File: src/rtl/lsu_pkg.sv
// lsu_pkg: shared state encoding and NByteOp size codes for the load/store unit.
package lsu_pkg;
   typedef enum logic [1:0] {IDLE, REQ, DONE} lsu_state_t;
   localparam logic [1:0] NB_WORD = 2'b00;
   localparam logic [1:0] NB_BYTE = 2'b01;
   localparam logic [1:0] NB_HALF = 2'b10;
   localparam logic [1:0] NB_ILL  = 2'b11;
endpackage

File: src/rtl/lsu_align.sv
// lsu_align: combinational lane steering for stores and lane extraction/extension for loads.
module lsu_align
   import lsu_pkg::*;
(
   input  logic [1:0]  nbyte_op,
   input  logic [1:0]  off,
   input  logic        is_unsigned,
   input  logic [31:0] wdata,
   input  logic [31:0] rdata_word,
   output logic [3:0]  wstrb,
   output logic [31:0] wdata_rep,
   output logic        misaligned,
   output logic [31:0] rdata_ext
);
   logic [7:0]  lane_b;
   logic [15:0] lane_h;
   always_comb begin
      lane_b     = 8'(rdata_word >> {off, 3'b000});
      lane_h     = off[1] ? rdata_word[31:16] : rdata_word[15:0];
      misaligned = (nbyte_op == NB_WORD && off != 2'b00) || (nbyte_op == NB_HALF && off[0]);
      wstrb      = nbyte_op == NB_BYTE ? 4'b0001 << off :
                   nbyte_op == NB_HALF ? (off[1] ? 4'b1100 : 4'b0011) :
                   nbyte_op == NB_WORD ? 4'b1111 : 4'b0000;
      wdata_rep  = nbyte_op == NB_BYTE ? {4{wdata[7:0]}} :
                   nbyte_op == NB_HALF ? {2{wdata[15:0]}} : wdata;
      rdata_ext  = nbyte_op == NB_BYTE ? {{24{~is_unsigned & lane_b[7]}}, lane_b} :
                   nbyte_op == NB_HALF ? {{16{~is_unsigned & lane_h[15]}}, lane_h} : rdata_word;
   end
endmodule

File: src/rtl/lsu.sv
// lsu: load/store unit FSM; captures the request, runs one req/ack bus transaction,
// and returns an extended load result or a fault on illegal/misaligned accesses.
module lsu
   import lsu_pkg::*;
#(
   parameter int ADDR_W = 32,
   parameter int DATA_W = 32
) (
   input  logic              clk,
   input  logic              rst_n,
   input  logic              start,
   input  logic              mem_read,
   input  logic              mem_write,
   input  logic [1:0]        nbyte_op,
   input  logic              is_unsigned,
   input  logic [ADDR_W-1:0] addr,
   input  logic [DATA_W-1:0] wdata,
   output logic              busy,
   output logic              done,
   output logic [DATA_W-1:0] rdata,
   output logic              fault,
   output logic              bus_req,
   output logic              bus_we,
   output logic [ADDR_W-1:0] bus_addr,
   output logic [3:0]        bus_wstrb,
   output logic [DATA_W-1:0] bus_wdata,
   input  logic              bus_ack,
   input  logic [DATA_W-1:0] bus_rdata
);
   lsu_state_t        state_q, state_d;
   logic              rd_q, rd_d, wr_q, wr_d, uns_q, uns_d, fault_q, fault_d;
   logic [1:0]        nb_q, nb_d;
   logic [ADDR_W-1:0] addr_q, addr_d;
   logic [3:0]        wstrb_q, wstrb_d;
   logic [DATA_W-1:0] wrep_q, wrep_d, rdata_q, rdata_d;
   logic [3:0]        a_wstrb;
   logic [31:0]       a_wrep, a_ext;
   logic              a_mis, idle, bad;

   assign idle = state_q == IDLE;

   // In IDLE the aligner sees the live request (fault check, store lanes); afterwards the captured one.
   lsu_align u_align (
      .nbyte_op   (idle ? nbyte_op : nb_q),
      .off        (idle ? addr[1:0] : addr_q[1:0]),
      .is_unsigned(uns_q),
      .wdata      (wdata),
      .rdata_word (bus_rdata),
      .wstrb      (a_wstrb),
      .wdata_rep  (a_wrep),
      .misaligned (a_mis),
      .rdata_ext  (a_ext)
   );

   assign bad = (mem_read | mem_write) & ((mem_read & mem_write) | nbyte_op == NB_ILL | a_mis);

   always_comb begin
      state_d = state_q;
      rd_d    = rd_q;
      wr_d    = wr_q;
      nb_d    = nb_q;
      uns_d   = uns_q;
      addr_d  = addr_q;
      wstrb_d = wstrb_q;
      wrep_d  = wrep_q;
      fault_d = fault_q;
      rdata_d = rdata_q;
      if (idle && start) begin
         rd_d    = mem_read;
         wr_d    = mem_write;
         nb_d    = nbyte_op;
         uns_d   = is_unsigned;
         addr_d  = addr;
         wstrb_d = mem_write ? a_wstrb : 4'b0000;
         wrep_d  = a_wrep;
         fault_d = bad;
         state_d = (bad || !(mem_read || mem_write)) ? DONE : REQ;
      end else if (state_q == REQ && bus_ack) begin
         rdata_d = rd_q ? a_ext : rdata_q;
         state_d = DONE;
      end else if (state_q == DONE) begin
         state_d = IDLE;
      end
   end

   always_ff @(posedge clk or negedge rst_n) begin
      if (!rst_n) begin
         state_q <= IDLE;
         rd_q    <= 1'b0;
         wr_q    <= 1'b0;
         nb_q    <= NB_WORD;
         uns_q   <= 1'b0;
         addr_q  <= '0;
         wstrb_q <= 4'b0000;
         wrep_q  <= '0;
         fault_q <= 1'b0;
         rdata_q <= '0;
      end else begin
         state_q <= state_d;
         rd_q    <= rd_d;
         wr_q    <= wr_d;
         nb_q    <= nb_d;
         uns_q   <= uns_d;
         addr_q  <= addr_d;
         wstrb_q <= wstrb_d;
         wrep_q  <= wrep_d;
         fault_q <= fault_d;
         rdata_q <= rdata_d;
      end
   end

   assign busy      = state_q != IDLE;
   assign done      = state_q == DONE;
   assign bus_req   = state_q == REQ;
   assign bus_we    = wr_q;
   assign bus_addr  = {addr_q[ADDR_W-1:2], 2'b00};
   assign bus_wstrb = wstrb_q;
   assign bus_wdata = wrep_q;
   assign fault     = fault_q;
   assign rdata     = rdata_q;
endmodule

File: config.mk
export PLATFORM = ihp-sg13g2
export DESIGN_NAME = lsu
export DESIGN_NICKNAME = d
export VERILOG_FILES = /design/src/rtl/lsu_pkg.sv /design/src/rtl/lsu_align.sv /design/src/rtl/lsu.sv
export SDC_FILE = /design/constraint.sdc
export NUM_CORES = 1
export LEC_CHECK = 0
export BUFFER_PORTS_ARGS = -buffer_cell sg13g2_buf_4
export CAP_MARGIN = 20
export CORE_ASPECT_RATIO = 1.25
export CORE_MARGIN = 20
export CORE_UTILIZATION = 51
export CTS_CLUSTER_SIZE = 7
export DETAILED_ROUTE_END_ITERATION = 16
export PLACE_DENSITY_LB_ADDON = 0.25
export SYNTH_ARGS = -nofsm -noshare
export SYNTH_HDL_FRONTEND = slang
export SYNTH_SLANG_ARGS = --single-unit
File: constraint.sdc
create_clock -name clk -period 1.95 [get_ports clk]
set_clock_uncertainty 0.05 [all_clocks]
set_input_delay 0.195 -clock clk [delete_from_list [all_inputs] [get_ports clk]]
set_output_delay 0.195 -clock clk [all_outputs]
set_load 0.03 [all_outputs]
File: ihp-sg13g2_excerpts/config.mk
# From ihp-sg13g2/config.mk (excerpt)
# A value set with ?= is a default, which the design's own settings replace.
export DONT_USE_CELLS += \
sg13g2_lgcp_1 \
sg13g2_sighold \
sg13g2_slgcp_1 \
sg13g2_dfrbp_2
export CORE_MARGIN ?= 17.5
export PLACE_DENSITY ?= 0.65
export MIN_ROUTING_LAYER    ?= Metal2
export MAX_ROUTING_LAYER    ?= Metal5
File: ihp-sg13g2_excerpts/tech.lef
# From ihp-sg13g2/lef/sg13g2_tech.lef (excerpt)
LAYER Metal1
  TYPE ROUTING ;
  DIRECTION HORIZONTAL ;
  PITCH 0.42 ;
  WIDTH 0.16 ;
END Metal1
LAYER Metal2
  TYPE ROUTING ;
  DIRECTION VERTICAL ;
  PITCH 0.48 ;
  WIDTH 0.20 ;
END Metal2
LAYER Metal3
  TYPE ROUTING ;
  DIRECTION HORIZONTAL ;
  PITCH 0.42 ;
  WIDTH 0.20 ;
END Metal3
LAYER Metal4
  TYPE ROUTING ;
  DIRECTION VERTICAL ;
  PITCH 0.48 ;
  WIDTH 0.20 ;
END Metal4
LAYER Metal5
  TYPE ROUTING ;
  DIRECTION HORIZONTAL ;
  PITCH 0.42 ;
  WIDTH 0.20 ;
END Metal5
# From ihp-sg13g2/lef/sg13g2_stdcell.lef (excerpt)
SITE CoreSite
  CLASS CORE ;
  SIZE 0.48 BY 3.78 ;
END CoreSite
File: ihp-sg13g2_excerpts/setRC.tcl
# From ihp-sg13g2/setRC.tcl (excerpt)
# Resistance in kohm and capacitance in pF, per um of wire. Final timing uses extracted values instead.
set_layer_rc -layer Metal2 -resistance 2.53519E-03 -capacitance 1.69121E-04
set_layer_rc -layer Metal3 -resistance 1.54329E-03 -capacitance 1.82832E-04
set_layer_rc -layer Metal4 -resistance 6.31424E-04 -capacitance 1.66454E-04
set_layer_rc -layer Metal5 -resistance 6.84051E-04 -capacitance 8.57431E-05
set_wire_rc -signal -resistance 2.07259E-03 -capacitance 1.73072E-04
set_wire_rc -clock -resistance 2.48603E-03 -capacitance 1.44812E-04
File: ihp-sg13g2_excerpts/cells.lib
/* Excerpt of the cell library that the flow read, with its values unchanged. It holds, for a
   selection of cell families, the type with the most total area after synthesis of the first run.
   Some cells of the worst setup path after layout of the first run are included. Some of that
   path's arcs have their delay table, in full. Everything else is left out. */
/* ihp-sg13g2/lib/sg13g2_stdcell_typ_1p20V_25C.lib */
library (sg13g2_stdcell_typ_1p20V_25C) {
  delay_model : table_lookup;
  capacitive_load_unit (1,pf);
  leakage_power_unit : "1pW";
  time_unit : "1ns";
  voltage_unit : "1V";
  nom_temperature : 25;
  nom_voltage : 1.2;
  operating_conditions (sg13g2_stdcell_typ_1p20V_25C) {
    process : 1;
    temperature : 25;
    voltage : 1.2;
  }
  lu_table_template (TIMING_DELAY_7x7ds1) {
    variable_1 : input_net_transition;
    variable_2 : total_output_net_capacitance;
  }
  cell (sg13g2_a22oi_1) {
    area : 10.8486;
    cell_leakage_power : 138.865;
    pin (Y) {
      direction : "output";
      function : "!((A1*A2)+(B1*B2))";
    }
    pin (A1) {
      direction : "input";
      capacitance : 0.00310361;
    }
    pin (A2) {
      direction : "input";
      capacitance : 0.00309569;
    }
    pin (B1) {
      direction : "input";
      capacitance : 0.00303787;
    }
    pin (B2) {
      direction : "input";
      capacitance : 0.00301539;
    }
  }
  cell (sg13g2_buf_1) {
    area : 7.2576;
    cell_leakage_power : 110.317;
    pin (X) {
      direction : "output";
      function : "A";
    }
    pin (A) {
      direction : "input";
      capacitance : 0.00226339;
    }
  }
  cell (sg13g2_buf_2) {
    area : 9.072;
    pin (X) {
      direction : "output";
      function : "A";
      timing () {
        related_pin : "A";
        timing_sense : positive_unate;
        timing_type : combinational;
        cell_rise (TIMING_DELAY_7x7ds1) {
          index_1 ("0.0186, 0.0966, 0.174, 0.3294, 0.6408, 1.263, 2.5074");
          index_2 ("0.001, 0.0468, 0.078, 0.1296, 0.216, 0.36, 0.6");
          values ( \
            "0.0560683, 0.126202, 0.169967, 0.241918, 0.362315, 0.562233, 0.895548", \
            "0.0935084, 0.164723, 0.20844, 0.280341, 0.400506, 0.601202, 0.934418", \
            "0.117733, 0.190429, 0.234213, 0.306203, 0.42641, 0.626761, 0.960431", \
            "0.152792, 0.229717, 0.272788, 0.344359, 0.46425, 0.664215, 0.997503", \
            "0.200937, 0.287749, 0.330368, 0.401223, 0.520785, 0.719891, 1.05289", \
            "0.26609, 0.368462, 0.411913, 0.48229, 0.601108, 0.800279, 1.13212", \
            "0.354724, 0.48041, 0.528316, 0.600564, 0.719995, 0.917843, 1.24889" \
          );
        }
      }
    }
    pin (A) {
      direction : "input";
      capacitance : 0.00261926;
    }
  }
  cell (sg13g2_dfrbpq_1) {
    area : 48.9888;
    cell_leakage_power : 510.516;
    pin (Q) {
      direction : "output";
      function : "IQ";
      timing () {
        related_pin : "CLK";
        timing_sense : non_unate;
        timing_type : rising_edge;
        cell_fall (TIMING_DELAY_7x7ds1) {
          index_1 ("0.0186, 0.0966, 0.174, 0.3294, 0.6408, 1.263, 2.5074");
          index_2 ("0.001, 0.0234, 0.039, 0.0648, 0.108, 0.18, 0.3");
          values ( \
            "0.154285, 0.209118, 0.243731, 0.300859, 0.396453, 0.555453, 0.820278", \
            "0.191894, 0.246853, 0.281603, 0.338701, 0.434144, 0.593605, 0.857955", \
            "0.217177, 0.272107, 0.306819, 0.363899, 0.459339, 0.618299, 0.883161", \
            "0.253708, 0.308658, 0.343414, 0.400468, 0.495945, 0.654813, 0.919667", \
            "0.304544, 0.359502, 0.394272, 0.451322, 0.546755, 0.705678, 0.97054", \
            "0.373717, 0.428682, 0.463415, 0.520528, 0.615938, 0.774976, 1.03977", \
            "0.460282, 0.51517, 0.549932, 0.607023, 0.702482, 0.861511, 1.12629" \
          );
        }
      }
    }
    pin (CLK) {
      direction : "input";
      capacitance : 0.00276968;
    }
    pin (D) {
      direction : "input";
      capacitance : 0.00141962;
    }
    pin (RESET_B) {
      direction : "input";
      capacitance : 0.00508666;
    }
    ff (IQ,IQN) {
      clear : "RESET_B'";
      clocked_on : "CLK";
      next_state : "D";
    }
  }
  cell (sg13g2_mux2_1) {
    area : 18.144;
    cell_leakage_power : 246.339;
    pin (X) {
      direction : "output";
      function : "(!S*A0)+(S*A1)";
    }
    pin (A0) {
      direction : "input";
      capacitance : 0.00278055;
    }
    pin (A1) {
      direction : "input";
      capacitance : 0.00288461;
    }
    pin (S) {
      direction : "input";
      capacitance : 0.00505031;
    }
  }
  cell (sg13g2_nor2_2) {
    area : 10.8864;
    pin (Y) {
      direction : "output";
      function : "!(A+B)";
      timing () {
        related_pin : "A";
        timing_sense : negative_unate;
        timing_type : combinational;
        cell_rise (TIMING_DELAY_7x7ds1) {
          index_1 ("0.0186, 0.0966, 0.174, 0.3294, 0.6408, 1.263, 2.5074");
          index_2 ("0.001, 0.0234, 0.039, 0.0648, 0.108, 0.18, 0.3");
          values ( \
            "0.0393946, 0.106203, 0.15156, 0.226241, 0.351065, 0.55913, 0.905332", \
            "0.0627281, 0.136898, 0.183051, 0.258155, 0.383367, 0.591488, 0.938075", \
            "0.0745904, 0.16073, 0.209575, 0.286174, 0.411712, 0.620061, 0.966714", \
            "0.0886413, 0.198483, 0.254663, 0.338018, 0.468399, 0.678387, 1.02547", \
            "0.103554, 0.253653, 0.325128, 0.424193, 0.570256, 0.792368, 1.14477", \
            "0.12346, 0.326083, 0.422011, 0.551189, 0.728166, 0.984079, 1.36435", \
            "0.151259, 0.4223, 0.551574, 0.725507, 0.961217, 1.27751, 1.72753" \
          );
        }
      }
    }
    pin (A) {
      direction : "input";
      capacitance : 0.00580332;
    }
    pin (B) {
      direction : "input";
      capacitance : 0.00560432;
    }
  }
}
; ---- Word-level counts from Yosys, hierarchy flattened
; Cells that the tools add are included.
[op_classes]
n_eq_ne = 5
n_shift = 2
n_mux = 16
bitwise_logic = 9
reduce_logical = 14
[op_table]
columns = operator, count
row1 = 32-bit two-way mux, 4
row2 = 32-bit by 5-bit >> shifter with 8-bit output, 1
row3 = 4-bit two-way mux, 5
row4 = 16-bit two-way mux, 1
row5 = 2-bit two-way mux, 6
row6 = 2-bit == test (second input constant), 3
row7 = 1-bit AND, 4
row8 = 2-bit by 1-bit == test with 1-bit output (second input constant), 2
row9 = 1-bit logical AND, 4
row10 = 2-bit zero test, 2
row11 = 2-bit nonzero test, 2
row12 = 1-bit by 2-bit left shift with 4-bit output (first input constant), 1
row13 = 1-bit logical OR, 3
row14 = 1-bit OR, 3
row15 = 3-bit AND reduction, 1
row16 = 3-bit nonzero test, 1
row17 = 1-bit inverter, 2
row18 = 1-bit zero test, 1
[totals]
register_bits = 108
input_bits = 105
out_inout_bits = 105
wordCells = 56

; ---- Logic depth before layout (Yosys ltp)
; Gate-level depths: netlist of the first run.
[logic_depth]
depth_word = 10
mapped_depth = 11
ltp_nobuf = 7

; ---- Cells and area by module
; From an unflattened synthesis of the first run, not the netlist that was laid out.
[unflattened]
cells_unflattened = 488
area_unflattened_um2 = 10320.3
[modules_own_cells]
columns = mod, instances, cells_each, area_per_inst_um2, seq_area_each_um2
row1 = lsu, 1, 292, 7878.1, 5290.8
row2 = lsu_align, 1, 196, 2442.2, 0.0

; ---- Worst setup path before layout of the first run
; No wires, ideal clock.
[synth_timing]
kind = reg2reg
startpoint = reg state_q[1]
endpoint = reg rdata_q[21] (netlist: rdata[21])
setup_ns = 0.128
t_arrival_ns = 1.278
required_time_ns = 1.772
path_slack_ns = 0.494
path_stages_with_launch = 11
n_path_buf = 3
period_less_slack_ns = 1.456
cell_sequence = dfrbpq_1 -> buf_8 -> nor2_2 -> inv_8 -> mux2_2 -> mux4_1 -> a22oi_1 -> or2_2 -> buf_8 -> buf_16 -> a22oi_1
[synth_between]
elab_chain_cells = 6
elab_cells_between_ends = 16
cone_classes = eq/ne: 3 / shift: 1 / mux: 5 / bitwise: 3 / reduce/logical: 4
[synth_lines]
columns = element, line
row1 = from (decl), lsu.sv:30  ; lsu_state_t state_q, state_d;
row2 = from (signal assigned), lsu.sv:99  ; state_q <= state_d;
row3 = "parallel branches: the longest is 6 deep, another holds 32-bit by 5-bit >> shifter with 8-bit output", n/a
row4 = to (signal assigned), lsu.sv:108  ; rdata_q <= rdata_d;
row5 = to (decl), lsu.sv:35  ; logic [DATA_W-1:0] wrep_q, wrep_d, rdata_q, rdata_d;
; Several ways; the timed one is not identified.
; A chain may end at the register's enable or synchronous reset.

; ---- Worst setup path in the final report of the first run
[layout_timing]
startpoint = reg state_q[1]
endpoint = reg rdata_q[2] (netlist: rdata[2])
[layout_between]
elab_chain_cells = 5
elab_cells_between_ends = 14
cone_classes = eq/ne: 3 / shift: 1 / mux: 5 / bitwise: 1 / reduce/logical: 4
[layout_lines]
columns = element
row1 = "parallel branches: the longest is 5 deep, another holds 32-bit by 5-bit >> shifter with 8-bit output"
; Several ways; the timed one is not identified.

; ---- The excerpt's cells in the synthesized netlist of the first run
[synth_cells_by_type]
columns = lib_cell, count, total_area_um2
row1 = dfrbpq_1, 108, 5290.8
row2 = mux2_1, 57, 1034.2
row3 = a22oi_1, 41, 444.8
row4 = buf_1, 60, 435.5
row5 = buf_2, 5, 45.4
row6 = nor2_2, 2, 21.8
row7 = types not in the excerpt (24), 233, 2164.6
row8 = all cells, 506, 9437.0

; ---- Slew, load and delay along the final worst setup path of the first run
; Loads are pin plus wire capacitance. Wire resistance can move a delay away from a plain table lookup.
[layout_launch]
kind = reg2reg
launch_clock_arrival_ns = 0.2950
[layout_arcs]
columns = lib_cell, pins, edges, input_wire_delay_ns, input_transition_ns, fanout, output_load_pF, arc_delay_ns, t_out_ns
row1 = dfrbpq_1, CLK to Q, rise to fall, 0.0000, 0.0290, 6, 0.0252, 0.2178, 0.5128
row2 = nor2_2, A to Y, fall to rise, 0.0003, 0.0829, 6, 0.0455, 0.1962, 0.7093
row3 = inv_8, A to Y, rise to fall, 0.0005, 0.2011, 3, 0.0159, 0.0500, 0.7598
row4 = mux2_1, S to X, fall to rise, 0.0001, 0.0375, 8, 0.0367, 0.2297, 0.9896
row5 = buf_2, A to X, rise to rise, 0.0007, 0.1568, 8, 0.0479, 0.1858, 1.1761
row6 = and2_1, A to X, rise to rise, 0.0004, 0.1053, 3, 0.0112, 0.1326, 1.3091
row7 = buf_1, A to X, rise to rise, 0.0001, 0.0583, 8, 0.0344, 0.1630, 1.4722
row8 = nor2_2, A to Y, rise to fall, 0.0007, 0.1459, 7, 0.0311, 0.1218, 1.5947
row9 = a21oi_1, A2 to Y, fall to rise, 0.0005, 0.0943, 1, 0.0053, 0.1082, 1.7035
row10 = a22oi_1, B2 to Y, rise to fall, 0.0000, 0.0805, 1, 0.0042, 0.0701, 1.7736
[layout_capture]
t_arrival_ns = 1.7737
required_time_ns = 2.0724
path_slack_ns = 0.2987

==> impl_results.rst, run 1 <==
.. list-table::
   :header-rows: 1

   * - Metric
     - Value
   * - I/O Buffers
     - roughly 210
   * - Register area
     - between 0.005 and 0.006 sq mm
   * - Hold Path Class
     - input port to flop
   * - Clock tree root buffer cell
     - sg13g2_buf_8
   * - Result of the run
     - finished, violations left
   * - Hold Worst Slack
     - 33.0 ps
   * - Launching element type of the critical path
     - flop
   * - Net count of the finished layout
     - 830
   * - Worst endpoint data arrival time
     - around 1800 ps
   * - Average size of a mapped cell
     - between 15 and 20 sq um
   * - Initial standard-cell utilization of the core
     - 0.527
   * - Std cell rows
     - 39
   * - Clk buf depth
     - 2
   * - Violations in the final reports
     - max-fanout violations
   * - Critical Path Fanout Max
     - 8
   * - Total leakage power
     - 433 nW
   * - Drt drc
     - 0
   * - Half-perimeter wire length after detailed placement
     - 19300 um
   * - Power density over the cells
     - roughly 840 mW/mm^2
   * - Area growth, synth to finish
     - 38.9%
   * - Number of hold violations in the final report
     - 0
   * - Routed length per placed instance
     - roughly 32 um
   * - Worst-path clk slew
     - 30 ps
   * - CTS buffer count
     - 17
   * - Initial antenna violation count
     - 0
   * - Worst skew pair latency
     - approximately 300 ps
   * - Area of the multi-input gates
     - 0.00330 sq mm
   * - Setup repair after global routing missed its margin
     - no
   * - Crit share post-route
     - 0.847
   * - CTS tree
     - built
   * - Die footprint
     - 0.0311 sq mm
   * - Die outline width
     - around 160 um
   * - Std-Cell Core Area
     - between 0.015 and 0.02 sq mm
   * - Number of buffer and inverter stages on the critical path
     - 3
   * - Largest stage delay, worst path
     - ~230 ps
   * - Via count of the first global-routing pass
     - 4629
   * - Sequential cell area fraction in the yosys report
     - 0.561
   * - Gate Count Post-Synth
     - 506
   * - Final weighted congestion in routability-driven placement
     - between 0.6 and 0.7
   * - Number of sinks on the clock net
     - approximately 110
   * - Ratio of cells with drive above 1 in the final layout
     - 0.320
   * - Synth unique cells
     - 30
   * - Maximum number of pins on one net before global-route repair
     - 17
   * - Slowest CP cell
     - sg13g2_mux2_1
   * - Slew margin rel.
     - 0.849
   * - Peak Freq
     - between 0.6 and 0.7 GHz
   * - Worst Max-Slew Pin Slew
     - approximately 380 ps
   * - Max Transition Viols Final
     - 0
   * - Largest delay contributor family on the critical path
     - simple AND/OR/NAND/NOR gates
   * - Filler cell count
     - 720
   * - Antenna violation net count after detailed routing
     - 0
   * - Clock period minus final worst setup slack
     - ~1700 ps
   * - Tapcell Cnt
     - 0
   * - Series of cell instances along the critical path
     - nor2_2 > inv_8 > mux2_1 > buf_2 > and2_1 > buf_1 > nor2_2 > a21oi_1 > a22oi_1
   * - Number of setup violations in the final report
     - 0
   * - DR vias/cell
     - between 6 and 7
   * - Number of max-fanout violations in the final report
     - 1
   * - Area of the mapped netlist
     - between 0.009 and 0.01 sq mm
   * - Overall power after layout
     - ~0.011 W
   * - Worst supply voltage drop on vdd
     - about 0.011 V
   * - Worst setup EP type
     - flop
   * - Global-route wire length before repair
     - 34200 um
   * - Initial DRT Pass Iterations
     - 4
   * - Total Routing Usage GR
     - 0.101
   * - CTS H-tree lvls
     - 4
   * - Worst Slack Setup Final
     - 299 ps
   * - Die boundary height
     - 192 um
   * - Reported max-cap violation count
     - 0
   * - Final routed wirelength across all metal layers
     - 23000 um
   * - First-iteration detailed-routing DRC count
     - 255
   * - # IOs
     - 210
   * - Final sum of negative setup slack
     - 0 ps
   * - Required time worst endpoint
     - 2070 ps
   * - Postcts setup bufs
     - 0
   * - Via count
     - roughly 4400
   * - Total congestion overflow
     - 0
   * - CP dominant cell by count
     - sg13g2_nor2_2
   * - Yosys warning count
     - 1
   * - Type of the worst setup path
     - flop to flop
   * - Diodes inserted
     - 0
   * - Dpl ws
     - around 320 ps
   * - Number of storage elements in the synthesis netlist
     - around 110
sequential cells by signal (all words and copies together), names as in the netlist:
| register | cells |
|---|---|
| state_q | 2 |
| bus_wdata | 32 |
| nb_q | 2 |
| rd_q | 1 |
| bus_we | 1 |
| fault | 1 |
| uns_q | 1 |
| bus_wstrb | 4 |
| rdata | 32 |
| addr_q | 32 |
routing by layer:
| metal | wire length [um] | vias to the layer above | share of wire | track usage |
|---|---|---|---|---|
| Metal3 | 10000 | 140 | 0.43 | 0.153 |
| Metal2 | 12200 | 2018 | 0.53 | 0.260 |
| Metal4 | 814 | 4 | 0.035 | 0.00281 |
| Metal1 | - | 2253 | - | - |
| Metal5 | 19 | - | 0.00082 | 0 |
synthesized netlist by cell type:
master | instances | area [sq um]
sg13g2_mux2_1 | 57 | 1030
sg13g2_a22oi_1 | 41 | 445
sg13g2_nand3_1 | 1 | 9.07
sg13g2_nand2_1 | 35 | 254
sg13g2_and3_1 | 1 | 12.7
sg13g2_nor3_1 | 4 | 36.3
sg13g2_buf_16 | 1 | 45.4
sg13g2_nor2_2 | 2 | 21.8
sg13g2_a21o_1 | 10 | 127
sg13g2_a221oi_1 | 9 | 131
sg13g2_inv_1 | 35 | 191
sg13g2_nand2b_1 | 4 | 36.3
sg13g2_or3_1 | 1 | 12.7
sg13g2_or2_2 | 1 | 10.9
sg13g2_buf_2 | 5 | 45.4
sg13g2_nor4_1 | 1 | 10.9
sg13g2_nand3b_1 | 1 | 12.7
sg13g2_a21oi_1 | 43 | 390
sg13g2_o21ai_1 | 46 | 417
sg13g2_mux4_1 | 1 | 38.1
sg13g2_inv_8 | 1 | 18.1
sg13g2_nor2b_1 | 17 | 154
sg13g2_mux2_2 | 1 | 20.0
sg13g2_buf_4 | 1 | 14.5
sg13g2_dfrbpq_1 | 108 | 5290
sg13g2_tielo | 1 | 7.26
sg13g2_nor2_1 | 3 | 21.8
sg13g2_buf_8 | 4 | 94.3
sg13g2_buf_1 | 60 | 435
sg13g2_and2_1 | 11 | 99.8
worst reg2reg max path: stages (launching register included):
cell,delay [ps]
sg13g2_dfrbpq_1,220
sg13g2_nor2_2,200
sg13g2_inv_8,50
sg13g2_mux2_1,230
sg13g2_buf_2,190
sg13g2_and2_1,130
sg13g2_buf_1,160
sg13g2_nor2_2,120
sg13g2_a21oi_1,110
sg13g2_a22oi_1,70
where the power goes:
| part | internal (W) | switching (W) |
|---|---|---|
| Sequential | 0.00440 | 0.000407 |
| Clock | 0.00123 | 0.000606 |
| Combinational | 0.00196 | 0.00234 |
| Total | 0.00759 | 0.00335 |
kinds of logic after synthesis:
family	after synthesis	synth area share
muxes	59	0.116
other	1	0.000769
buffers and inverters	107	0.0894
and+or+nand+nor	82	0.0734
AOI/OAI and AO/OA	149	0.160
DFF	108	0.561
area by class of cell:
cell class,count,area share
sequential,108,0.404
timing repair buffer,270,0.269
multi-input combinational,290,0.252
clock buffer,17,0.0572
inverter,36,0.0159
clock inverter,4,0.00166
tie,2,0.00111
stage by stage:
step,util,instance area (sq um),instances
3_5_place_dp,0.686,12300,703
6_report,0.732,13100,727
3_3_place_gp,0.686,12300,703
5_1_grt,0.732,13100,727
2_1_floorplan,-,9450,507
4_1_cts,0.729,13100,724
final timing paths:
path	cells past startpoint	slack, ps	end	start
max	9	300	rdata[2]	state_q[1]
min	2	30	addr_q[20]	addr[20]
max reg2reg	9	300	rdata[2]	state_q[1]
min reg2reg	2	240	bus_wdata[10]	bus_wdata[10]
max in group asynchronous	4	1200	addr_q[9]	rst_n
min in group asynchronous	1	60	nb_q[1]	rst_n
cells in the final DEF (no fill, tap or decap), drive strengths merged, types with 4 or more instances in the layout:
cell type | synthesis | final
a21oi | 43 | 43
and2 | 11 | 11
inv | 36 | 40
a22oi | 41 | 41
dfrbpq | 108 | 108
mux2 | 58 | 58
a221oi | 9 | 9
nor2 | 5 | 5
nand2b | 4 | 4
buf | 71 | 284
nor3 | 4 | 4
a21o | 10 | 10
o21ai | 46 | 46
nand2 | 35 | 35
nor2b | 17 | 17
timing repair:
item / 4_1_cts / 5_1_grt
hold buffers: 0 / 3
resized for setup: 0 / 0
endpoints found under the setup margin: 0 / 0
hold endpoints to repair: 0 / 3
Power figures use the tool's default switching activity.
==> inputs of run 2 (changes only) <==
- ABC_AREA: default -> 1
- CORE_UTILIZATION: 51 -> 46
- clock period: 1.95 -> 1.4 ns (I/O delays scaled with it)
==> run 2 against run 1 <==
The run ends with max-fanout violations, negative setup slack unresolved. Flip-flop and latch count is the same. Critical endpoint is now rdata[23]. Clock power grew 42%. Core utilization grew 1.2 points. Cell count grew 29%. Highest routed layer unchanged. Die area grew 13%.
==> impl_results.rst, run 2 <==
.. list-table::
   :header-rows: 1

   * - Metric
     - Value
   * - Setup repair after global routing missed its margin
     - yes
   * - CP dominant cell by count
     - sg13g2_nand2_2
   * - Slowest CP cell
     - sg13g2_dfrbpq_1
   * - CTS H-tree lvls
     - 4
   * - DR vias/cell
     - slightly below 6
   * - Number of setup violations in the final report
     - 18
   * - Max Transition Viols Final
     - 0
   * - Overall power after layout
     - ~0.017 W
   * - Commonest cells after routing, fill and taps aside
     - sg13g2_buf_4, sg13g2_dfrbpq_1, sg13g2_inv_1
   * - Slew margin rel.
     - 0.885
   * - Total leakage power
     - 504 nW
   * - Power density over the cells
     - 1110 mW/mm^2
   * - Number of hold violations in the final report
     - 0
   * - Average size of a mapped cell
     - ~16 sq um
   * - Largest stage delay, worst path
     - approximately 180 ps
   * - Die footprint
     - 0.0351 sq mm
   * - Std cell rows
     - 42
   * - Clk buf depth
     - 2
   * - Required time worst endpoint
     - approximately 1500 ps
   * - Initial standard-cell utilization of the core
     - 0.478
   * - Top area cells in the synthesized netlist
     - sg13g2_dfrbpq_1, sg13g2_mux2_1, sg13g2_a21oi_1
   * - Area of the mapped netlist
     - 0.00995 sq mm
   * - Number of storage elements in the synthesis netlist
     - roughly 110
   * - Worst hold stages
     - 3
   * - CTS tree
     - built
   * - Ratio of cells with drive above 1 in the final layout
     - 0.375
   * - Routed length per placed instance
     - about 29 um
   * - End point of the worst hold path
     - bus_wdata[25]
   * - Launch point of the worst reg-to-reg path
     - state_q[1]
   * - Leading cell type in the layout, fill and taps excluded
     - sg13g2_buf_4
   * - Util after Layout
     - 0.745
   * - Worst setup EP type
     - flop
   * - Worst supply voltage drop on vdd
     - around 0.017 V
   * - Via count of the first global-routing pass
     - 5654
   * - # IOs
     - 210
   * - Reported max-cap violation count
     - 0
   * - Total congestion overflow
     - 0
   * - Worst Slack Setup Final
     - -26.6 ps
   * - Worst hold start
     - wdata[25]
   * - Leading register cell type out of synthesis
     - sg13g2_dfrbpq_1
   * - Register-to-register setup slack
     - -30 ps
   * - Die outline width
     - about 170 um
   * - Std-Cell Core Area
     - 0.0208 sq mm
   * - Hold Path Class
     - input port to flop
   * - Total Routing Usage GR
     - 0.102
   * - Die boundary height
     - slightly above 200 um
   * - Antenna violation net count after detailed routing
     - 0
   * - Gate Count Post-Synth
     - between 600 and 700
   * - Launching element type of the critical path
     - flop
   * - Violations in the final reports
     - max-fanout violations, negative setup slack
   * - Area growth, synth to finish
     - 55.7%
   * - Worst endpoint data arrival time
     - roughly 1600 ps
   * - Result of the run
     - finished, violations left
   * - Final sum of negative setup slack
     - -175 ps
   * - Final routed wirelength across all metal layers
     - around 27000 um
   * - Yosys warning count
     - 1
   * - Sequential cell area fraction in the yosys report
     - 0.532
   * - Tapcell Cnt
     - 0
   * - Worst reg2reg path depth
     - 14
   * - Maximum number of pins on one net before global-route repair
     - 17
   * - Diodes inserted
     - 0
   * - Series of cell instances along the critical path
     - nor2_2 > buf_8 > inv_4 > nand2_2 > nand2_2 > nor2_2 > nand2_2 > nand2_2 > nor2_2 > nor3_2 > buf_8 > buf_2 > nor3_2 > nor2b_2
   * - Most frequently used cell type in the post-synthesis netlist
     - sg13g2_dfrbpq_1
   * - Synth unique cells
     - 25
   * - First-iteration detailed-routing DRC count
     - 491
   * - Most numerous cell types in the synthesized netlist
     - sg13g2_dfrbpq_1, sg13g2_nand2_1, sg13g2_inv_1
   * - Area share of the leading cell type in the synthesized netlist
     - 0.532
   * - CTS buffer count
     - 17
   * - Critical Path Fanout Max
     - 8
   * - Number of max-fanout violations in the final report
     - 1
   * - Type of the worst setup path
     - flop to flop
   * - Final Instance Area
     - around 0.015 sq mm
   * - Crit share post-route
     - 1.02
   * - Half-perimeter wire length after detailed placement
     - just over 20000 um
   * - Number of sinks on the clock net
     - roughly 110
   * - Final weighted congestion in routability-driven placement
     - about 0.56
   * - Peak Freq
     - 0.701 GHz
   * - Worst Max-Slew Pin Slew
     - 289 ps
   * - Global-route wire length before repair
     - approximately 40000 um
   * - Clock period minus final worst setup slack
     - between 1000 and 1500 ps
   * - Worst-path clk slew
     - ~30 ps
   * - Initial antenna violation count
     - 0
   * - Drt drc
     - 0
   * - Initial DRT Pass Iterations
     - 5
   * - Net count of the finished layout
     - 1041
   * - Clock tree root buffer cell
     - sg13g2_buf_8
   * - Placement Cell Area
     - approximately 0.013 sq mm
   * - Worst skew pair latency
     - 300 ps
   * - I/O Buffers
     - 207
   * - Top cell type by total area after synthesis
     - sg13g2_dfrbpq_1
   * - Capturing point of the worst reg2reg path
     - rdata[23]
   * - Via count
     - 5487
[run 2: cell count changes after synthesis, sizes merged, moves of 6 or more]
cell and delta:
a21oi +17, a22oi -13, and2 -11, buf -6, inv +33, mux2 -27, nand2 +42, nand2b +13
nand3 +26, nor2 +36, nor3 +14, o21ai -15
[run 2: how the worst max path moves through the flow]
stage                     startpoint  cells past startpoint            end  slack [ps]
after global routing      state_q[1]                     14      rdata[16]        -140
after CTS                 state_q[0]                     11      rdata[11]         -30
after global placement    state_q[1]                     12       rdata[5]          30
final                     state_q[1]                     14      rdata[23]         -30
after detailed placement  state_q[1]                      9  bus_wdata[26]         -50
after floorplan           state_q[1]                     12      rdata[29]          50
[run 2: final cells by class]
cell class	instances	area [sq um]
clock buffer	17	749
clock inverter	4	21.8
fill	840	5310
inverter	69	399
multi-input combinational	367	3890
sequential	108	5290
tie	2	14.5
timing repair buffer	371	5120
[run 2: metrics by stage]
stage,instances,setup slack (ps),hold WS [ps]
after detailed placement,835,-51.5,231
after floorplan,611,46.9,187
after global routing,938,-144,5.46
after global placement,835,34.7,231
final,938,-26.6,11.0
after CTS,918,-27.9,1.12
[run 2: cell families (layout without fill, tap and decap cells)]
logic type,Yosys count,count (layout),synth area share
mux,31,31,0.0566
compound gates,138,138,0.140
buf+inv,134,461,0.0949
other cells,1,2,0.000730
flops,108,108,0.532
simple gates,198,198,0.176
[run 2: where the power goes]
part | switching (W) | total [W] | internal, W
clock | 0.000892 | 0.00261 | 0.00172
combinational | 0.00415 | 0.00773 | 0.00357
sequential | 0.000572 | 0.00680 | 0.00623
[run 2: repair_timing]
action | in CTS | in global routing
setup endpoints to repair | 42 | 87
setup buffers | 5 | 21
hold buffers | 57 | 1
gates resized for setup | 4 | 84
hold endpoints to repair | 56 | 1
pin swaps | 2 | 32
[run 2: routing by layer]
metal / vias to the layer above / track usage / wire, um
Metal1: 2731 / - / -
Metal4: 4 / 0.00243 / 1440
Metal5: - / 0 / 20
Metal2: 2542 / 0.267 / 14400
Metal3: 210 / 0.151 / 11500
[run 2: worst max-delay path, delay by kind of cell (launching register included)]
| kind | cells | cell delay, ps |
|---|---|---|
| DFF | 1 | 180 |
| buffers and inverters | 4 | 370 |
| and+or+nand+nor | 10 | 700 |
==> inputs of run 3 (changes only) <==
- CELL_PAD_IN_SITES_DETAIL_PLACEMENT: default -> 0
- CELL_PAD_IN_SITES_GLOBAL_PLACEMENT: default -> 1
- CORE_UTILIZATION: 46 -> 36
==> run 3 against run 2 <==
The flow finishes with violations (max-fanout violations). Core utilization is 17 points lower. Maximum frequency is 3.3% higher. Design area is 0.68% lower. Global-route usage is 1.7 points lower. Total power is 2.0% lower. First-iteration DRC count is 53% lower. Sequential power hardly changed. Setup slack better by 45 ps. Register-to-register slack better by 50 ps. Via count is 2.9% lower. Clock power hardly changed. Routed wire length is 0.80% lower. Highest routed layer is now Metal4.
==> impl_results.rst, run 3 (same netlist as run 2, synthesis figures left out) <==
.. list-table::
   :header-rows: 1

   * - Metric
     - Value
   * - CTS buffer count
     - 17
   * - Tapcell Cnt
     - 0
   * - Worst skew pair latency
     - 290 ps
   * - I/O Buffers
     - ~210
   * - Clock period minus final worst setup slack
     - 1380 ps
   * - Final Instance Area
     - around 0.015 sq mm
   * - Fraction of power consumed by combinational cells
     - 0.439
   * - Leading cell type in the layout, fill and taps excluded
     - sg13g2_buf_4
   * - Worst Max-Slew Pin Slew
     - about 230 ps
   * - Proportion of power drawn by flip-flops and latches
     - 0.405
   * - Type of the worst setup path
     - flop to flop
   * - Switching share of total power
     - 0.324
   * - CTS tree
     - built
   * - Worst setup endpoint
     - rdata[29]
   * - Std cell rows
     - 48
   * - Via count
     - ~5300
   * - Clock tree root buffer cell
     - sg13g2_buf_8
   * - Reported max-cap violation count
     - 0
   * - Internal Power
     - about 0.011 W
   * - Diodes inserted
     - 0
   * - Setup repair after global routing missed its margin
     - yes
   * - Half-perimeter wire length after detailed placement
     - between 20000 and 25000 um
   * - Result of the run
     - finished, violations left
   * - Peak Freq
     - slightly above 0.7 GHz
   * - Via count of the first global-routing pass
     - 5659
   * - Area growth, synth to finish
     - 54.7%
   * - Proportion of power drawn by the clock network
     - 0.156
   * - Hold Path Class
     - input port to flop
   * - Die boundary height
     - roughly 230 um
   * - First-iteration detailed-routing DRC count
     - between 200 and 250
   * - Number of setup violations in the final report
     - 0
   * - Total leakage power
     - about 870 nW
   * - Total Routing Usage GR
     - 0.0849
   * - Number of max-fanout violations in the final report
     - 1
   * - Switching power summed over all nets
     - approximately 0.0054 W
   * - Std-Cell Core Area
     - approximately 0.027 sq mm
   * - Worst supply voltage drop on vdd
     - 0.0225 V
   * - Register-to-register setup slack
     - 20 ps
   * - CTS H-tree lvls
     - 4
   * - Die footprint
     - ~0.043 sq mm
   * - Launching element type of the critical path
     - flop
   * - Worst reg2reg path depth
     - 14
   * - Die outline width
     - 189 um
   * - Number of hold violations in the final report
     - 0
   * - Global-route wire length before repair
     - 40500 um
   * - Worst endpoint data arrival time
     - between 1500 and 2000 ps
   * - Total congestion overflow
     - 0
   * - Critical Path Fanout Max
     - 8
   * - Final sum of negative setup slack
     - 0 ps
   * - Maximum number of pins on one net before global-route repair
     - 17
   * - Initial antenna violation count
     - 0
   * - Clk buf depth
     - 2
   * - Required time worst endpoint
     - 1530 ps
   * - Max Transition Viols Final
     - 0
   * - Worst-path clk slew
     - roughly 30 ps
   * - Ratio of cells with drive above 1 in the final layout
     - 0.350
   * - Area of the multi-input gates
     - between 0.003 and 0.004 sq mm
   * - Power density over the cells
     - 1090 mW/mm^2
   * - Routed length per placed instance
     - 28.7 um
   * - Initial DRT Pass Iterations
     - 4
   * - Launch point of the worst reg-to-reg path
     - state_q[0]
   * - Number of sinks on the clock net
     - about 110
   * - Crit share post-route
     - 0.987
   * - DR vias/cell
     - between 5 and 6
   * - Register area
     - 0.00529 sq mm
   * - Critical path startpoint
     - state_q[0]
   * - Placement Cell Area
     - 0.0132 sq mm
   * - Final routed wirelength across all metal layers
     - approximately 27000 um
   * - Util after Layout
     - 0.572
   * - Commonest cells after routing, fill and taps aside
     - sg13g2_buf_4, sg13g2_dfrbpq_1, sg13g2_inv_1, sg13g2_nand2_1
   * - Antenna violation net count after detailed routing
     - 0
   * - Violations in the final reports
     - max-fanout violations
   * - Filler cell count
     - around 1400
   * - Initial standard-cell utilization of the core
     - 0.370
   * - Capturing point of the worst reg2reg path
     - rdata[29]
   * - Slew margin rel.
     - 0.907
   * - Final weighted congestion in routability-driven placement
     - about 0.59
   * - Worst setup EP type
     - flop
   * - Net count of the finished layout
     - 1049
   * - # IOs
     - 210
   * - Drt drc
     - 0
run 3: cell count changes in the layout (fill, tap and decap cells not counted), moves of 2 or more:
| cell | previous run | this run |
|---|---|---|
| sg13g2_nor2_2 | 17 | 11 |
| sg13g2_buf_16 | 18 | 16 |
| sg13g2_buf_8 | 16 | 11 |
| sg13g2_inv_4 | 4 | 2 |
| sg13g2_a21oi_2 | 16 | 9 |
| sg13g2_nor2_1 | 24 | 30 |
| sg13g2_inv_2 | 1 | 4 |
| sg13g2_dlygate4sd3_1 | 58 | 64 |
| sg13g2_buf_4 | 212 | 216 |
| sg13g2_nand2_1 | 61 | 67 |
| sg13g2_buf_1 | 60 | 64 |
| sg13g2_nand2_2 | 16 | 10 |
| sg13g2_a21oi_1 | 44 | 51 |
run 3: power by group through the flow:
stage / clock network (W) / logic [W] / registers [W]
after CTS: 0.00267 / 0.00704 / 0.00682
after global placement: 0 / 0.00681 / 0.00682
after floorplan: 0 / 0.00321 / 0.00753
after global routing: 0.00278 / 0.00796 / 0.00694
final: 0.00261 / 0.00738 / 0.00680
after detailed placement: 0 / 0.00690 / 0.00684
run 3: layer usage:
metal	GRT usage	vias to the layer above	wire (um)
Metal1	-	2750	-
Metal5	0	-	0
Metal3	0.132	109	11900
Metal4	0.000209	0	798
Metal2	0.217	2471	14500
run 3: final cells by class:
class / instances / area share
sequential: 108 / 0.344
timing repair buffer: 379 / 0.332
multi-input combinational: 367 / 0.247
clock buffer: 17 / 0.0487
inverter: 69 / 0.0256
clock inverter: 4 / 0.00142
tie: 2 / 0.000944
run 3: per-stage QoR:
step	hold slack, ps	std cells	setup slack (ps)	total power (W)
finish	19.1	946	18.8	0.0168
detailed placement	237	845	-4.57	0.0137
floorplan	187	611	46.9	0.0107
global placement	232	844	5.41	0.0136
CTS	0.0317	926	-2.40	0.0165
global route	3.86	946	-67.1	0.0177
run 3: repair_timing:
item,4_1_cts,5_1_grt
setup buffers,0,17
endpoints found under the hold margin,60,4
hold buffers,60,4
setup endpoints to repair,8,49
gates resized for setup,2,49
cloned,0,0
pin swaps,0,19
run 3: worst min path at each step:
stage | from | to | slack [ps] | depth (start not counted)
floorplan | rst_n | addr_q[0] | 190 | 0
global placement | addr_q[0] | addr_q[0] | 230 | 2
detailed placement | bus_wdata[27] | bus_wdata[27] | 240 | 2
CTS | bus_rdata[15] | rdata[15] | 0.03 | 3
global route | wdata[3] | bus_wdata[19] | 4 | 3
finish | bus_rdata[14] | rdata[14] | 20 | 3
run 3: worst max-delay path, cell delays in order (launching register included):
cell and delay, ps:
sg13g2_dfrbpq_2 180, sg13g2_nor2_2 110, sg13g2_buf_8 110, sg13g2_inv_4 30
sg13g2_nand2_2 30, sg13g2_nand2_2 80, sg13g2_nor2_2 90, sg13g2_nand2_2 60
sg13g2_nand2_2 40, sg13g2_nor2_2 40, sg13g2_nor3_2 130, sg13g2_buf_2 130
sg13g2_buf_8 90, sg13g2_nor3_2 40, sg13g2_nor2b_2 40
